<file path="src/rtl/l1_cache.sv">
// rtl/l1_cache.sv - direct-mapped write-back write-allocate L1 cache, 8 lines x 32-bit blocks
// Optional hit/miss counters enabled by defining L1_CACHE_STATS_EN.
module l1_cache (
  input  logic        clk,
  input  logic        reset,
  input  logic        cpu_req,
  input  logic        cpu_we,
  input  logic [7:0]  cpu_addr,
  input  logic [7:0]  cpu_din,
  output logic        cpu_ready,
  output logic [7:0]  cpu_dout,
  output logic        mem_request,
  output logic        mem_we,
  output logic [5:0]  mem_addr,
  output logic [31:0] mem_din,
  input  logic        mem_ready,
  input  logic [31:0] mem_dout,
  output logic [15:0] hit_count,
  output logic [15:0] miss_count
);

  typedef enum logic [2:0] {IDLE, COMPARE, WB_REQ, WB_WAIT, AL_REQ, AL_WAIT} state_t;

  state_t      state;
  logic [31:0] data_q [8];
  logic [2:0]  tag_q  [8];
  logic [7:0]  valid_q;
  logic [7:0]  dirty_q;

  logic        op_we;
  logic [7:0]  op_addr;
  logic [7:0]  op_din;

  logic [1:0]  off;
  logic [2:0]  idx;
  logic [2:0]  tg;
  logic        hit;
  logic [7:0]  rd_byte;

  assign off     = op_addr[1:0];
  assign idx     = op_addr[4:2];
  assign tg      = op_addr[7:5];
  assign hit     = valid_q[idx] && (tag_q[idx] == tg);
  assign rd_byte = data_q[idx][{off, 3'b000} +: 8];

  // Data and tag arrays carry no reset; valid bits alone decide their meaning.
  always_ff @(posedge clk) begin
    if (!reset) begin
      if (state == AL_WAIT && mem_ready) begin
        data_q[idx] <= mem_dout;
        tag_q[idx]  <= tg;
      end else if (state == COMPARE && hit && op_we) begin
        data_q[idx][{off, 3'b000} +: 8] <= op_din;
      end
    end
  end

  always_ff @(posedge clk) begin
    if (reset) begin
      state       <= IDLE;
      valid_q     <= '0;
      dirty_q     <= '0;
      cpu_ready   <= 1'b0;
      cpu_dout    <= '0;
      mem_request <= 1'b0;
      mem_we      <= 1'b0;
      mem_addr    <= '0;
      mem_din     <= '0;
      op_we       <= 1'b0;
      op_addr     <= '0;
      op_din      <= '0;
    end else begin
      cpu_ready   <= 1'b0;
      mem_request <= 1'b0;
      mem_we      <= 1'b0;
      case (state)
        IDLE: begin
          if (cpu_req) begin
            op_we   <= cpu_we;
            op_addr <= cpu_addr;
            op_din  <= cpu_din;
            state   <= COMPARE;
          end
        end
        COMPARE: begin
          if (hit) begin
            cpu_ready <= 1'b1;
            state     <= IDLE;
            if (op_we) begin
              dirty_q[idx] <= 1'b1;
              cpu_dout     <= op_din;
            end else begin
              cpu_dout <= rd_byte;
            end
          end else if (valid_q[idx] && dirty_q[idx]) begin
            mem_request <= 1'b1;
            mem_we      <= 1'b1;
            mem_addr    <= {tag_q[idx], idx};
            mem_din     <= data_q[idx];
            state       <= WB_REQ;
          end else begin
            mem_request <= 1'b1;
            mem_addr    <= {tg, idx};
            state       <= AL_REQ;
          end
        end
        WB_REQ: state <= WB_WAIT;
        WB_WAIT: begin
          if (mem_ready) begin
            mem_request <= 1'b1;
            mem_addr    <= {tg, idx};
            state       <= AL_REQ;
          end
        end
        AL_REQ: state <= AL_WAIT;
        AL_WAIT: begin
          if (mem_ready) begin
            valid_q[idx] <= 1'b1;
            dirty_q[idx] <= 1'b0;
            state        <= COMPARE;
          end
        end
        default: state <= IDLE;
      endcase
    end
  end

`ifdef L1_CACHE_STATS_EN
  logic [15:0] hit_q;
  logic [15:0] miss_q;
  logic        refill;

  // refill marks the COMPARE that directly follows a fill, which is not counted.
  always_ff @(posedge clk) begin
    if (reset) begin
      hit_q  <= '0;
      miss_q <= '0;
      refill <= 1'b0;
    end else begin
      refill <= (state == AL_WAIT) && mem_ready;
      if (state == COMPARE && !refill) begin
        if (hit) begin
          if (hit_q != 16'hFFFF) hit_q <= hit_q + 16'd1;
        end else begin
          if (miss_q != 16'hFFFF) miss_q <= miss_q + 16'd1;
        end
      end
    end
  end

  assign hit_count  = hit_q;
  assign miss_count = miss_q;
`else
  assign hit_count  = '0;
  assign miss_count = '0;
`endif

endmodule

</file>
<file path="config.mk">
export PLATFORM = asap7
export DESIGN_NAME = l1_cache
export DESIGN_NICKNAME = d
export VERILOG_FILES = /design/src/rtl/l1_cache.sv
export SDC_FILE = /design/constraint.sdc
export NUM_CORES = 1
export LEC_CHECK = 0
export ABC_AREA = 1
export BUFFER_PORTS_ARGS = -buffer_cell BUFx2_ASAP7_75t_R
export CORE_UTILIZATION = 56
export CORNER = WC
export DETAILED_ROUTE_END_ITERATION = 12
export PLACE_DENSITY = 0.79
export SETUP_SLACK_MARGIN = 40.0
export SYNTH_ARGS = -nofsm -noshare
export SYNTH_HDL_FRONTEND = slang
export SYNTH_SLANG_ARGS = --single-unit
</file>
<file path="constraint.sdc">
# times in ps, capacitances in fF
create_clock -name clk -period 530 [get_ports clk]
set_input_delay 0 -clock clk [delete_from_list [all_inputs] [get_ports clk]]
set_output_delay 0 -clock clk [all_outputs]
set_load 2 [all_outputs]
</file>
==> run summary <==
The run finished, with violations left. The final reports fail on setup timing. The number of global-route vias before repair was 20.8k; the final worst-path cycle share was 1.20.

The core region is 521 sq um. Summed over all nets, the half-perimeter wirelength after detailed placement is 4.84 mm. The signed area change from the synthesized netlist to the final layout is 16.7%, and the largest clock skew in the final design is 14.6 ps. The netlist uses 30 different library cells. In this run the cell area of the synthesized design comes to 296 sq um. Data arrives at the worst endpoint at 744 ps. The full die area was 625 sq um; the synthesis-stage register bit count was 368.

0 antenna diodes ended up in the layout. Number of ports placed on the die boundary: 134. Worst hold path class: primary input to register. The hold-critical path depth is 8, and the minimum setup slack among reg-to-reg paths is -108 ps. Total number of yosys warnings: 1.

The run gives 0.330 as the M2 routing resource usage after global routing. The startpoint type of the worst setup path was a register. M2 is the most crowded layer. Entering global routing, the biggest net connects 65 pins.

The run gives 11.4 mm as the global-route wire length before repair. The worst-case IR drop observed on VDD is 2.85 mV. The actual slew at the worst max-slew pin came out at 207 ps.

Of all nets on the critical path, the largest fanout is 8. Share of final-layout standard cells stronger than drive strength 1: 0.257. The fraction of synthesized cell area taken by the top area cell type works out to 0.362. The logs give 3 for the buffer depth of the longest clock path and 636 ps for the required time of the critical path.

For this design the ratio of total power to cell area is 6370 mW/mm^2. The root buffer selected by CTS is BUFx8_ASAP7_75t_R. The tools report the type of element capturing the critical path as a register.

Counting cells, the worst reg-to-reg path comes to 16. The congestion estimate from routability-driven global placement came to 0.606. The run gives 2441 as the instance count of the mapped netlist. The total number of H-tree levels was 1. For the number of fill cells in the layout, the log shows 2343. The M3 usage was 0.305. The global-route M4 utilization is 0.0433. The run gives 0 as the count of final max-slew check failures. Leakage power figure: 4800 nW. The endpoint of the lowest-slack register-to-register path was data_q[4][3]. Timing would allow up to 1570 MHz. The setup slack after layout was -108 ps. After clock tree synthesis, the clock-pin slew on the worst setup and hold paths is 25 ps. The most common cell after layout, fill and taps aside was OAI21x1_ASAP7_75t_R. Die boundary height: 25.0 um. In this run the most critical hold path is launched from mem_dout[3].

The worst slew margin relative to its limit came out at 0.353. The final hold slack is 5.31 ps. For the number of clock sinks, the log shows 368. The hold-critical path endpoint is data_q[3][3]. The top cell types in the final layout, fill and taps aside, are 630 x OAI21x1_ASAP7_75t_R, 393 x INVx1_ASAP7_75t_R, 365 x DFFHQNx1_ASAP7_75t_R, 364 x BUFx2_ASAP7_75t_R, 286 x AO21x1_ASAP7_75t_R.

TritonCTS built the clock tree. Number of failing setup endpoints in the final timing report: 315. Horizontal extent of the die: 25.0 um. Dividing the detail-routed via count by the number of cells gives 7.73. The final critical path time including I/O delays and setup works out to 638 ps. The number of detailed-routing iterations run before antenna repair was 6; the post-route DRC violation count was 0.

Setup repair after global routing could not meet its margin everywhere. After the last flow step, the layout net total stands at 2840. The setup path with the least slack is of type register to register. The synthesized design spends more area on one cell type than any other, namely DFFHQNx1_ASAP7_75t_R.

The number of clock buffers inserted by TritonCTS was 21; the average wire length per cell after detail routing was 2.56 um. By area the synthesized netlist is led by DFFHQNx1_ASAP7_75t_R 36%, OAI21x1_ASAP7_75t_R 25%, AO21x1_ASAP7_75t_R 8.4%. The global-route total usage across every layer is 0.145.

The detailed router finished its first iteration with 368 violations. The synthesized area per cell works out to 0.121 sq um. The number of maximum-capacitance violations is 0, and the total detailed-routing wirelength is 7.60 mm. The post-place instance area was 313 sq um; the total congestion overflow was 0.

The proportion of synthesized chip area in sequential cells was 0.362. After routing the design area is 346 sq um. The number of failing hold endpoints at the final stage is 0, and the starting density of the core is 0.569.

The final route contains 22.9k vias. The initialized floorplan defines 84 standard-cell rows. In this run the remaining antenna-violating nets after routing total 0. Clock latency on the worst-skew pair, taken at its later pin, is 133 ps.

Port buffering added 101 buffers.
sequential cells by signal, summed over array words and instances, names as in the netlist, named ones only:
name / cells
op_addr: 8
valid_q: 8
op_we: 1
data_q: 256
mem_request: 1
dirty_q: 8
tag_q: 24
mem_addr: 6
cpu_dout: 8
state: 3
mem_we: 1
mem_din: 32
cpu_ready: 1
op_din: 8
where the power goes:
group,internal [mW],switching (mW)
Combinational,0.361,0.487
Sequential,0.810,0.0520
Clock,0.258,0.228
Total,1.43,0.767
cell families after synthesis:
logic type | share of synthesized area
AO/OA/AOI/OAI | 0.414
buffers and inverters | 0.116
flip-flops | 0.362
AND/OR/NAND/NOR | 0.108
other | 0.000148
cell usage after synthesis (all sizes together):
| master | n |
|---|---|
| OR3 | 2 |
| AND2 | 18 |
| NAND3 | 10 |
| BUF | 214 |
| AOI21 | 110 |
| AOI211 | 9 |
| NOR2 | 73 |
| OA21 | 69 |
| TIELO | 1 |
| OAI22 | 3 |
| AND4 | 1 |
| OR4 | 4 |
| OA211 | 18 |
| OAI21 | 630 |
| INV | 409 |
| NOR3 | 2 |
| DFFHQN | 368 |
| NAND2 | 188 |
| AO21 | 286 |
| AND3 | 26 |
repair_timing:
item / 4_1_cts / 5_1_grt
hold buffers: 138 / 0
setup endpoints to repair: 319 / 321
pin swaps: 99 / 39
setup buffers: 40 / 5
hold endpoints to repair: 335 / 0
resized for setup: 107 / 27
cloned: 19 / 3
through the flow:
step / setup WS, ps / util / power (mW) / std cells / setup TNS [ps]
final: -108 / 0.664 / 2.20 / 2969 / -29343
after global placement: -103 / 0.601 / 1.64 / 2727 / -28328
after floorplan: -38.6 / - / 1.50 / 2472 / -9924
after CTS: -96.3 / 0.659 / 2.18 / 2961 / -24848
after detailed placement: -109 / 0.601 / 1.65 / 2727 / -29665
after global routing: -126 / 0.664 / 2.25 / 2969 / -34747
metal layers:
metal	vias up	wire, um	part of all wire
M4	155	1170	0.15
M1	8573	-	-
M7	-	0	0
M3	1862	3780	0.50
M5	2	190	0.025
M6	0	0	0
M2	12400	2460	0.32
how the worst max path moves through the flow:
stage / slack [ps] / cells past startpoint / to / startpoint
6_report: -108 / 16 / data_q[4][3] / register
5_1_grt: -126 / 16 / data_q[4][3] / register
4_1_cts: -96 / 15 / data_q[3][23] / register
3_5_place_dp: -109 / 14 / data_q[6][1] / register
3_3_place_gp: -103 / 14 / data_q[7][0] / register
2_1_floorplan: -39 / 13 / data_q[0][12] / register
critical path: stages, from the launching register on:
cell and delay [ps]:
DFFHQNx3_ASAP7_75t_R 123, BUFx6f_ASAP7_75t_R 47, INVx11_ASAP7_75t_R 20, NAND2x1_ASAP7_75t_R 19, NAND2x1_ASAP7_75t_R 26, BUFx3_ASAP7_75t_R 36
AOI21x1_ASAP7_75t_R 18, OAI21x1_ASAP7_75t_R 24, NAND2x1_ASAP7_75t_R 18, NAND2x1_ASAP7_75t_R 35, NOR3x2_ASAP7_75t_R 41, BUFx6f_ASAP7_75t_R 43
AOI21x1_ASAP7_75t_R 29, BUFx6f_ASAP7_75t_R 47, BUFx10_ASAP7_75t_R 42, OAI21x1_ASAP7_75t_R 19, OAI21x1_ASAP7_75t_R 18
cell type report:
cell class,instances,area [sq um],area share
multi-input combinational,1449,155,0.449
sequential,368,107,0.311
timing repair buffer,505,49.3,0.143
inverter,409,18.3,0.0531
clock buffer,32,8.25,0.0239
tap,168,4.90,0.0142
tie,32,1.40,0.00405
clock inverter,5,0.671,0.00194
timing repair inverter,1,0.102,0.000295
Note: power is estimated with default switching activity, not from simulation.
